## src/rtl/x_down_counter_pkg.sv

```systemverilog
// x_down_counter_pkg: shared width constant and state encoding for the down counter
package x_down_counter_pkg;
  localparam int WIDTH = 8;
  typedef enum logic [1:0] {IDLE, RUN, DONE} state_t;
endpackage

```

## src/rtl/x_down_counter_8_bit.sv

```systemverilog
// x_down_counter_8_bit: loadable 8-bit down counter with one-shot or auto-reload expiry pulse
module x_down_counter_8_bit
  import x_down_counter_pkg::*;
#(
  parameter int RELOAD = 0
) (
  input  logic i_clk,
  input  logic i_rst,
  input  logic i_load,
  input  logic i_load_7,
  input  logic i_load_6,
  input  logic i_load_5,
  input  logic i_load_4,
  input  logic i_load_3,
  input  logic i_load_2,
  input  logic i_load_1,
  input  logic i_load_0,
  input  logic i_start,
  input  logic i_abort,
  output logic o_busy,
  output logic o_done,
  output logic o_count_7,
  output logic o_count_6,
  output logic o_count_5,
  output logic o_count_4,
  output logic o_count_3,
  output logic o_count_2,
  output logic o_count_1,
  output logic o_count_0
);
  logic [WIDTH-1:0] load_val, count_q, count_d, reload_q, reload_d;
  state_t state_q, state_d;
  logic rearm;
  assign load_val = {i_load_7, i_load_6, i_load_5, i_load_4, i_load_3, i_load_2, i_load_1, i_load_0};
  assign rearm = (RELOAD != 0) && (reload_q != '0);
  always_comb begin
    state_d = state_q;
    count_d = count_q;
    reload_d = reload_q;
    if (i_abort && state_q != IDLE) state_d = IDLE;
    else
      unique case (state_q)
        IDLE:
          if (i_load) begin
            count_d = load_val;
            reload_d = load_val;
          end else if (i_start) state_d = (count_q == '0) ? DONE : RUN;
        RUN: begin
          count_d = (count_q == '0) ? count_q : count_q - WIDTH'(1);
          state_d = (count_q <= WIDTH'(1)) ? DONE : RUN;
        end
        DONE: begin
          state_d = rearm ? RUN : IDLE;
          count_d = rearm ? reload_q : '0;
        end
        default: state_d = IDLE;
      endcase
  end
  always_ff @(posedge i_clk or posedge i_rst)
    if (i_rst) begin
      state_q <= IDLE;
      count_q <= '0;
      reload_q <= '0;
    end else begin
      state_q <= state_d;
      count_q <= count_d;
      reload_q <= reload_d;
    end
  assign o_busy = (state_q != IDLE);
  assign o_done = (state_q == DONE);
  assign {o_count_7, o_count_6, o_count_5, o_count_4, o_count_3, o_count_2, o_count_1, o_count_0} = count_q;
endmodule

```

## config.mk

```make
export PLATFORM = asap7
export DESIGN_NAME = x_down_counter_8_bit
export DESIGN_NICKNAME = d
export VERILOG_FILES = /design/src/rtl/x_down_counter_pkg.sv /design/src/rtl/x_down_counter_8_bit.sv
export SDC_FILE = /design/constraint.sdc
export NUM_CORES = 1
export LEC_CHECK = 0
export ABC_AREA = 1
export BUFFER_PORTS_ARGS = -buffer_cell BUFx4_ASAP7_75t_R
export CORE_ASPECT_RATIO = 0.7
export CORE_MARGIN = 1
export CORE_UTILIZATION = 40
export CORNER = TC
export CTS_CLUSTER_SIZE = 30
export DETAILED_ROUTE_END_ITERATION = 8
export SLEW_MARGIN = 10
export SYNTH_ARGS = -nofsm -noshare
export SYNTH_HDL_FRONTEND = slang
export SYNTH_SLANG_ARGS = --single-unit
```

## constraint.sdc

```tcl
# times in ps, capacitances in fF
create_clock -name i_clk -period 420 [get_ports i_clk]
set_clock_uncertainty 5 [all_clocks]
set_input_delay 63 -clock i_clk [delete_from_list [all_inputs] [get_ports i_clk]]
set_output_delay 63 -clock i_clk [all_outputs]
set_load 2 [all_outputs]
```

# ---- After elaboration in Yosys (flattened, before gate mapping)
# Cells that the tools add are included.
dict set report word_totals {
  regBits 10
  out_inout_bits 10
  word_cells 27
}
dict set report classes {
  addsub 1
  magnitude_cmp 1
  eq_ne 6
  muxes 9
  bitwise_logic 1
  n_reduce_logical 7
}
# cell count
set op_table {}
lappend op_table {{$pmux W8 S3} 1}
lappend op_table {{$mux W8} 2}
lappend op_table {{$mux W2} 5}
lappend op_table {{$le A8 B1 Y1 const B} 1}
lappend op_table {{$logic_not A8 Y1} 1}
lappend op_table {{$sub A8 B1 Y8 const B} 1}
lappend op_table {{$ne A3 B3 Y1 const B} 2}
lappend op_table {{$ne A2 B2 Y1 const B} 2}
lappend op_table {{$pmux W2 S2} 1}
lappend op_table {{$reduce_and A4 Y1} 1}
lappend op_table {{$reduce_bool A3 Y1} 1}
lappend op_table {{$eq A2 B1 Y1 const B} 1}
lappend op_table {{$eq A2 B2 Y1 const B} 1}
lappend op_table {{$logic_not A2 Y1} 1}
lappend op_table {{$reduce_and A2 Y1} 1}
lappend op_table {{$reduce_bool A2 Y1} 1}
lappend op_table {{$logic_and A1 B1 Y1} 1}
lappend op_table {{$not A1 Y1} 1}

# ---- Depth between registers and ports, before layout
# Gate-level depths: netlist of the first run.
dict set report depth {
  ltp_word 6
  ltp_mapped 8
  depth_no_buf 7
}

# ---- Worst setup path after synthesis of the first run
# Ideal clock, no wire load.
dict set report synth_path {
  path_kind {flip-flop to flip-flop}
  from {register state_q[1]}
  to {register count_q[2]}
  t_arrival_ps 242.8
  setup_slack_ps 147.5
  stages_incl_launch_ff 6
  period_less_slack_ps 272.5
  path_cell_list {DFFASRHQNx1 -> XNOR2x1 -> OAI21x1 -> OAI21x1 -> BUFx6f -> OAI21x1}
}
dict set report synth_via {
  elab_chain_cells 4
}
# element line
set synth_lines {}
lappend synth_lines {{start: declaration} x_down_counter_8_bit.sv:32} ;# state_t state_q, state_d;
lappend synth_lines {{start signal: assignment} x_down_counter_8_bit.sv:65} ;# state_q <= state_d;
lappend synth_lines {{branches (longest 4 deep; another with $reduce_and A4 Y1)} --}
lappend synth_lines {{end signal: assignment} x_down_counter_8_bit.sv:66} ;# count_q <= count_d;
lappend synth_lines {{end: declaration} x_down_counter_8_bit.sv:31} ;# logic [WIDTH-1:0] load_val, count_q, count_d, reload_q, reload_d;
# Several ways; the timed one is not identified.
# A chain may end at the register's enable or synchronous reset.

# ---- Final worst setup path of the first run
dict set report layout_path {
  from {register state_q[0]}
  to {register count_q[5]}
}
# Same word-level chain as after synthesis.

==> flow_summary.toml, run 1 <==
[cts]
post_cts_resized = 0
ctsHtreeMaxLevel = 1
root_buffer = "BUFx2"
cts_setup_buffers = 0
cts_made_buffers = 3
ctsLongestPathBuffers = 2
clock_latency_ps = 40
clock-sinks = 10
path_clk_slew_ps = 21
cts_tree = "done"
ctsHoldBuffers = 0

[global_route]
use_m3_pct = 9.54
grt_max_degree = 14
grt.m2_usage_pct = 14.2
grtUsagem4_pct = 2.83
overflow = 0
grt_pass1_vias = 866
grt_usage_pct = 5.77
busiest_layer = "M2"
grt_pass1_wl_um = 406

[synthesis]
synth_seq_area_share_pct = 31.3
ys_seq_elements = 10
syn_inst = 100
synthDistinctLibCells = 18
synth_area_um2 = 12.1
avgSynthCellArea_um2 = 0.121
yosysWarnings = 1

[drt]
wl_per_cell_um = 1.42
vias = 889
drt-initial-drc-count = 4
via_per_inst = 5.36
m3_wirelength_um = 96
drt.antenna.violating_nets = 0
drtPass1Iterations = 2
totalWireLength_um = 235
drcViolationCount = 0
wl_m2_um = 110
dr_wl_m4_um = 19

[floorplan]
start_util_pct = 42.9
core_area_um2 = 28.2
fp.dieW_um = 8.58
rows = 16
die-height_um = 6.61
pin_count = 23
die-area_um2 = 56.7

[placed_design]
place_inst = 162
gp_congestion = 0.489
port_buffers = 22
dp_hpwl_um = 195
place_area_um2 = 15.5
place_ws_ps = 102

[worst_setup_path]
worst-path-max-fanout = 13
cp.required_ps = 438
cp.arrival_ps = 332
path_class = "reg -> reg"
cp-end-kind = "flip-flop"
r2r_cells = 7
critPathLaunchType = "flip-flop"
rr_endpoint = "count_q[5]"
r2r_slack_ps = 106
rr_startpoint = "state_q[0]"

[outcome]
status = "complete, no violations"

[flow_run]
drv_cap = 0

[final_layout]
mostFrequentLayoutCells = "BUFx4, NAND2x1, INVx1"
instances_no_fill = 166
area.sequential_um2 = 3.79
drive_gt1_share_pct = 33.6
nets = 148
antenna-diode-count = 0
syn2layout_area_growth_pct = 31.5
design_area_um2 = 15.9
final_common_cell = "BUFx4"
fill_cells = 174
multiInputGateArea_um2 = 7.17

[sta]
worst_pin_slew_ps = 141
layout_setup_ws_ps = 106
timing.final.hold_violations = 0
slew_headroom_pct = 55.9
rsz0062_at_grt = "false"
fmax_ghz = 3.19
fin_crit_ps = 314
setup_viol = 0
setup-tns-final_ps = 0
holdWs_ps = 41.8
fin_crit_sh_pct = 74.7
drv_slew = 0

[min_path]
min-delay-path-class = "in -> async"

[power]
powerDensity_mw_per_mm2 = 11300
p_leak_nw = 10.8
ir_drop_uv = 1800
-- sequential cells by signal, indices dropped and copies added, names as in the netlist --
register	flops
count_q	8
state_q	2
-- kinds of logic after synthesis --
family / share of synthesized area (%)
and+or+nand+nor: 29.1
AOI/OAI and AO/OA: 24.7
buffers and inverters: 9.15
DFF: 31.3
xor gates and xnor gates: 5.42
other: 0.361
-- worst max path at each step --
stage	startpoint	endpoint	cells after the start
2_1_floorplan	state_q[1]	count_q[2]	5
5_1_grt	state_q[0]	count_q[5]	7
3_5_place_dp	state_q[0]	count_q[5]	7
4_1_cts	state_q[0]	count_q[5]	7
6_report	state_q[0]	count_q[5]	7
3_3_place_gp	state_q[0]	count_q[5]	7
-- metrics by stage --
stage                     power (mW)  util, %
after global placement         0.155     55.1
after CTS                      0.181     56.5
after detailed placement       0.156     55.1
after floorplan                0.130        -
after global routing           0.188     56.5
final                          0.180     56.5
-- cells in the mapped netlist, drive strengths merged --
| master | n | area share (%) |
|---|---|---|
| AND2 | 8 | 5.8 |
| AO21 | 3 | 2.2 |
| AOI21 | 11 | 11 |
| AOI22 | 1 | 1.2 |
| BUF | 1 | 1.2 |
| DFFASRHQN | 10 | 31 |
| INV | 20 | 7.9 |
| NAND2 | 17 | 13 |
| NAND3 | 2 | 2.6 |
| NOR2 | 11 | 7.9 |
| OA21 | 1 | 0.84 |
| OAI21 | 9 | 8.7 |
| OAI22 | 1 | 1.2 |
| TIEHI | 1 | 0.36 |
| XNOR2 | 1 | 1.4 |
| XOR2 | 3 | 4.0 |
-- routing by layer --
metal	vias up	part of all wire, %
M1	363	-
M2	471	47
M3	43	41
M4	12	8.1
M5	0	3.4
M6	0	0
M7	-	0
-- worst max-delay path: stages (launching register included) --
cell	delay, ps
DFFASRHQNx1	82
INVx1	33
NAND2x2	22
NOR2x1	25
INVx1	14
OAI21x1	68
NOR2x1	29
AOI21x1	17
-- layout make-up --
class,count,area share (%)
multi-input combinational,68,45.0
sequential,10,23.8
timing repair buffer,22,14.1
inverter,20,6.04
tap,32,5.86
tie,10,2.74
clock buffer,4,2.47
-- power breakdown --
| part | switching (mW) | total [mW] | internal (mW) |
|---|---|---|---|
| registers | 0.0126 | 0.0503 | 0.0378 |
| logic | 0.0579 | 0.104 | 0.0460 |
| clock network | 0.0105 | 0.0258 | 0.0152 |
Power figures use the tool's default switching activity.
==> inputs of run 2 (changes only) <==
--- a/config.mk
+++ b/config.mk
@@ -5,7 +5,7 @@
 export SDC_FILE = /design/constraint.sdc
 export NUM_CORES = 1
 export LEC_CHECK = 0
-export ABC_AREA = 1
+export ABC_AREA = 0
 export BUFFER_PORTS_ARGS = -buffer_cell BUFx4_ASAP7_75t_R
 export CORE_ASPECT_RATIO = 0.7
 export CORE_MARGIN = 1
==> constraint.sdc (replaced) <==
# times in ps, capacitances in fF
create_clock -name i_clk -period 300 [get_ports i_clk]
set_clock_uncertainty 5 [all_clocks]
set_input_delay 45 -clock i_clk [delete_from_list [all_inputs] [get_ports i_clk]]
set_output_delay 45 -clock i_clk [all_outputs]
set_load 2 [all_outputs]
==> flow_summary.toml, run 2 <==
[placed_design]
port_buffers = 22
gp_congestion = 0.469
place_area_um2 = 13.9
dp_hpwl_um = 196

[sta]
timing.final.hold_violations = 0
setup-tns-final_ps = 0
fmax_ghz = 3.84
drv_slew = 0
fin_crit_sh_pct = 86.8
setup_viol = 0
worst_pin_slew_ps = 92.3
holdWs_ps = 25.0
rsz0062_at_grt = "false"
slew_headroom_pct = 71.2
fin_crit_ps = 260

[drt]
via_per_inst = 6.99
drt-initial-drc-count = 22
wl_per_cell_um = 1.78
drcViolationCount = 0
drtPass1Iterations = 4
drt.antenna.violating_nets = 0
totalWireLength_um = 253
vias = 992

[final_layout]
area.sequential_um2 = 3.79
design_area_um2 = 14.1
fill_cells = 163
syn2layout_area_growth_pct = 35.1
final_common_cell = "BUFx4"
multiInputGateArea_um2 = 5.76
nets = 127
mostFrequentLayoutCells = "BUFx4, INVx1, DFFASRHQNx1, TIEHIx1"
antenna-diode-count = 0
largest_register_ff_count = 8
drive_gt1_share_pct = 35.7
top_regs = "count_q x8, state_q x2"
regMostFlops = "count_q"
post-route-util_pct = 57.7

[synthesis]
synth_comb_area_leader = "compound AO/OA/AOI/OAI gates"
synthDistinctLibCells = 24
async_reset_ff_share_pct = 100
avgSynthCellArea_um2 = 0.132
synth_compound_area_share_pct = 31.8
synthTopCellsByCount = "INVx1, DFFASRHQNx1, AND3x1, AO32x1, AO22x1"
yosysWarnings = 1
synth_area_um2 = 10.5
synth_top_area_share_pct = 36.3
syn_inst = 79
synth_area_leaders = "DFFASRHQNx1, AO32x1, AO22x1, AND3x1, AO221x1"
post-synth-top-count-cell = "INVx1"
synthSimpleGateAreaFrac_pct = 21.8
ys_seq_elements = 10
synth_area_leader_cell = "DFFASRHQNx1"
synth-xor-area-share_pct = 1.53
synth_seq_area_share_pct = 36.3
synthAdderAreaFrac_pct = 0
synth_ff_type = "DFFASRHQNx1"

[power]
p_leak_nw = 9.56
powerDensity_mw_per_mm2 = 17500
p_total_mw = 0.248
ir_drop_uv = 2230

[worst_setup_path]
r2r_cells = 4
crit_start = "state_q[0]"
rr_startpoint = "state_q[0]"
path_class = "reg -> reg"
cp_top_family = "compound AO/OA/AOI/OAI gates"
rr_endpoint = "count_q[7]"
path_buf_inv = 1
worst-path-max-fanout = 9
path_cells = "INVx2, AO21x1, AOI21x1, AO221x1"
cp-end-kind = "flip-flop"
critPathLaunchType = "flip-flop"
slowest_stage = "DFFASRHQNx1"
cp.arrival_ps = 278
cp.required_ps = 317
r2r_slack_ps = 40
cpPeakStageDelay_ps = 92

[cts]
path_clk_slew_ps = 19
root_buffer = "BUFx2"
ctsHtreeMaxLevel = 1
ctsHoldBuffers = 0
cts_tree = "done"
clock-sinks = 10
post_cts_resized = 0
cts_made_buffers = 3
ctsLongestPathBuffers = 2
clock_latency_ps = 40
cts_setup_buffers = 0

[global_route]
grt_usage_pct = 6.39
grt_max_degree = 11
overflow = 0
grt_pass1_vias = 921
grt_pass1_wl_um = 412

[floorplan]
die-area_um2 = 50.9
fp.dieW_um = 8.11
rows = 15
die-height_um = 6.28
pin_count = 23
start_util_pct = 42.7
core_area_um2 = 24.5

[flow_run]
drv_cap = 0

[outcome]
status = "complete, no violations"

[min_path]
min-delay-path-class = "in -> async"
[run 2: cell count changes in the layout (fill, tap and decap cells not counted), sizes merged, moves of 7 or more]
cell	delta
AND3	+7
AO32	+7
AOI21	-10
NAND2	-14
NOR2	-8
OAI21	-8
[run 2: where the power goes]
part	total, mW	switching, mW	internal [mW]
logic	0.140	0.0660	0.0743
registers	0.0842	0.0228	0.0614
clock network	0.0232	0.0130	0.0103
[run 2: worst max path at each step]
stage	endpoint	slack, ps	cells past startpoint
2_1_floorplan	count_q[6]	72	4
4_1_cts	count_q[2]	40	4
5_1_grt	count_q[7]	27	4
3_3_place_gp	count_q[0]	45	4
3_5_place_dp	count_q[4]	41	4
6_report	count_q[7]	40	4
[run 2: kinds of logic (layout without fill, tap and decap cells)]
family,Yosys count,count (layout)
and+or+nand+nor,23,23
DFF,10,10
buffers and inverters,17,41
xor gates and xnor gates,1,1
AOI/OAI and AO/OA,27,27
other,1,10
[run 2: metrics by stage]
| stage | setup WS, ps | std cells |
|---|---|---|
| after floorplan | 71.8 | 88 |
| after global placement | 45.2 | 139 |
| after detailed placement | 40.7 | 139 |
| after CTS | 39.5 | 142 |
| after global routing | 26.9 | 142 |
| final | 39.7 | 142 |
[run 2: layout make-up]
class	count	area share, %
Tie cell	10	3.10
Inverter	14	4.44
Clock buffer	3	1.55
Sequential cell	10	26.8
Timing Repair Buffer	24	17.1
Tap cell	30	6.19
Multi-Input combinational cell	51	40.8
[run 2: per-layer routing]
metal	share of wire, %	GRT usage [%]	vias up	wire [um]
M7	0	0	-	0
M3	44	11.2	99	111
M6	0	0	0	0
M1	-	-	355	-
M4	15	3.21	16	38
M5	4.3	2.62	0	11
M2	36	14.6	522	91
==> inputs of run 3 (changes only) <==
--- a/config.mk
+++ b/config.mk
@@ -7,6 +7,7 @@
 export LEC_CHECK = 0
 export ABC_AREA = 0
 export BUFFER_PORTS_ARGS = -buffer_cell BUFx4_ASAP7_75t_R
+export CAP_MARGIN = 20
 export CORE_ASPECT_RATIO = 0.7
 export CORE_MARGIN = 1
 export CORE_UTILIZATION = 40
==> constraint.sdc (replaced) <==
# times in ps, capacitances in fF
create_clock -name i_clk -period 245 [get_ports i_clk]
set_clock_uncertainty 5 [all_clocks]
set_input_delay 36.75 -clock i_clk [delete_from_list [all_inputs] [get_ports i_clk]]
set_output_delay 36.75 -clock i_clk [all_outputs]
set_load 2 [all_outputs]
==> flow_summary.toml, run 3 (synthesis results as in run 2) <==
[drt]
vias = 967
dr_wl_m4_um = 35
wl_per_cell_um = 1.66
drtPass1Iterations = 3
totalWireLength_um = 257
wl_m2_um = 104
m3_wirelength_um = 105
drt.antenna.violating_nets = 0
drt-initial-drc-count = 51
via_per_inst = 6.24
drcViolationCount = 0

[sta]
drv_slew = 0
worst_pin_slew_ps = 94.1
timing.final.hold_violations = 0
fin_crit_ps = 238
fmax_ghz = 4.20
fin_crit_sh_pct = 97.2
holdWs_ps = 19.5
slew_headroom_pct = 70.6
layout_setup_ws_ps = 6.91
setup_viol = 0

[worst_setup_path]
cp.arrival_ps = 254
rr_startpoint = "state_q[0]"
path_cells = "INVx2, AO21x1, AOI21x1, AO221x1"
rr_endpoint = "count_q[2]"
worst-path-max-fanout = 8
path_class = "reg -> reg"
cp-end-kind = "flip-flop"
cpPeakStageDelay_ps = 78
r2r_cells = 4
critPathLaunchType = "flip-flop"
r2r_slack_ps = 7
slowest_stage = "DFFASRHQNx1"
cp.required_ps = 261

[cts]
clock-sinks = 10
clock_latency_ps = 39
ctsHtreeMaxLevel = 1
path_clk_slew_ps = 18
ctsLongestPathBuffers = 2
root_buffer = "BUFx2"
ctsHoldBuffers = 0
cts_made_buffers = 3
cts_tree = "done"

[final_layout]
top_regs = "count_q x8, state_q x2"
syn2layout_area_growth_pct = 46.2
nets = 140
regMostFlops = "count_q"
area.sequential_um2 = 3.79
antenna-diode-count = 0
instances_no_fill = 155
fill_cells = 147
largest_register_ff_count = 8
final_common_cell = "BUFx4"
multiInputGateArea_um2 = 5.76
mostFrequentLayoutCells = "BUFx4, BUFx3, INVx1"
drive_gt1_share_pct = 42.4

[min_path]
min-delay-path-class = "in -> async"

[placed_design]
dp_hpwl_um = 199
place_inst = 147
port_buffers = 22
gp_congestion = 0.480
place_ws_ps = 5.17

[floorplan]
die-height_um = 6.28
core_area_um2 = 24.5
fp.dieW_um = 8.11
rows = 15
die-area_um2 = 50.9
pin_count = 23
start_util_pct = 42.7

[power]
ir_drop_uv = 3560
powerDensity_mw_per_mm2 = 21500
p_leak_nw = 11.4

[outcome]
status = "complete, no violations"

[global_route]
overflow = 0
grt_usage_pct = 6.42
grt_pass1_wl_um = 411
grt_pass1_vias = 875
grt_max_degree = 11

[flow_run]
drv_cap = 0
-- run 3: report_power, final --
group          switching, mW  internal, mW  total (mW)
combinational         0.0932         0.112       0.205
sequential            0.0201        0.0751      0.0952
clock                 0.0153        0.0126      0.0279
-- run 3: how the worst max path moves through the flow --
stage | startpoint | to | slack, ps | cells after the start
2_1_floorplan | state_q[1] | count_q[6] | 17 | 4
3_3_place_gp | state_q[0] | count_q[2] | 2 | 4
3_5_place_dp | state_q[0] | count_q[0] | 5 | 4
4_1_cts | state_q[1] | o_done | 1 | 4
5_1_grt | state_q[0] | count_q[2] | -0.3 | 4
6_report | state_q[0] | count_q[2] | 7 | 4
-- run 3: worst max-delay path: cells and delay by family, from the launching register on --
family,cells,cell delay [ps]
AO/OA/AOI/OAI,3,109
buffers and inverters,1,26
flip-flops,1,78
-- run 3: cell type report --
cell class,count,share of cell area [%]
clock buffer,3,1.43
tie,10,2.86
inverter,14,4.10
sequential,10,24.8
multi-input combinational,51,37.7
timing repair buffer,37,23.4
tap,30,5.73
-- run 3: metrics by stage --
stage	util, %	power (mW)	setup TNS (ps)	cell area [um2]
6_report	62.4	0.328	0	15.3
5_1_grt	62.4	0.342	-0.308	15.3
4_1_cts	60.5	0.322	0	14.8
3_5_place_dp	59.6	0.293	0	14.6
3_3_place_gp	59.6	0.294	0	14.6
2_1_floorplan	-	0.217	0	10.8
-- run 3: layer usage --
metal  share of wire [%]  track usage, %  vias up
M2                    40            16.3      496
M4                    14            3.37       13
M1                     -               -      381
M6                     0               0        0
M7                     0               0        -
M5                   3.9            2.11        0
M3                    41            10.2       77
-- run 3: repair_timing --
action,in CTS,in global routing
resized for setup,0,1
setup endpoints to repair,0,6
setup buffers,0,5
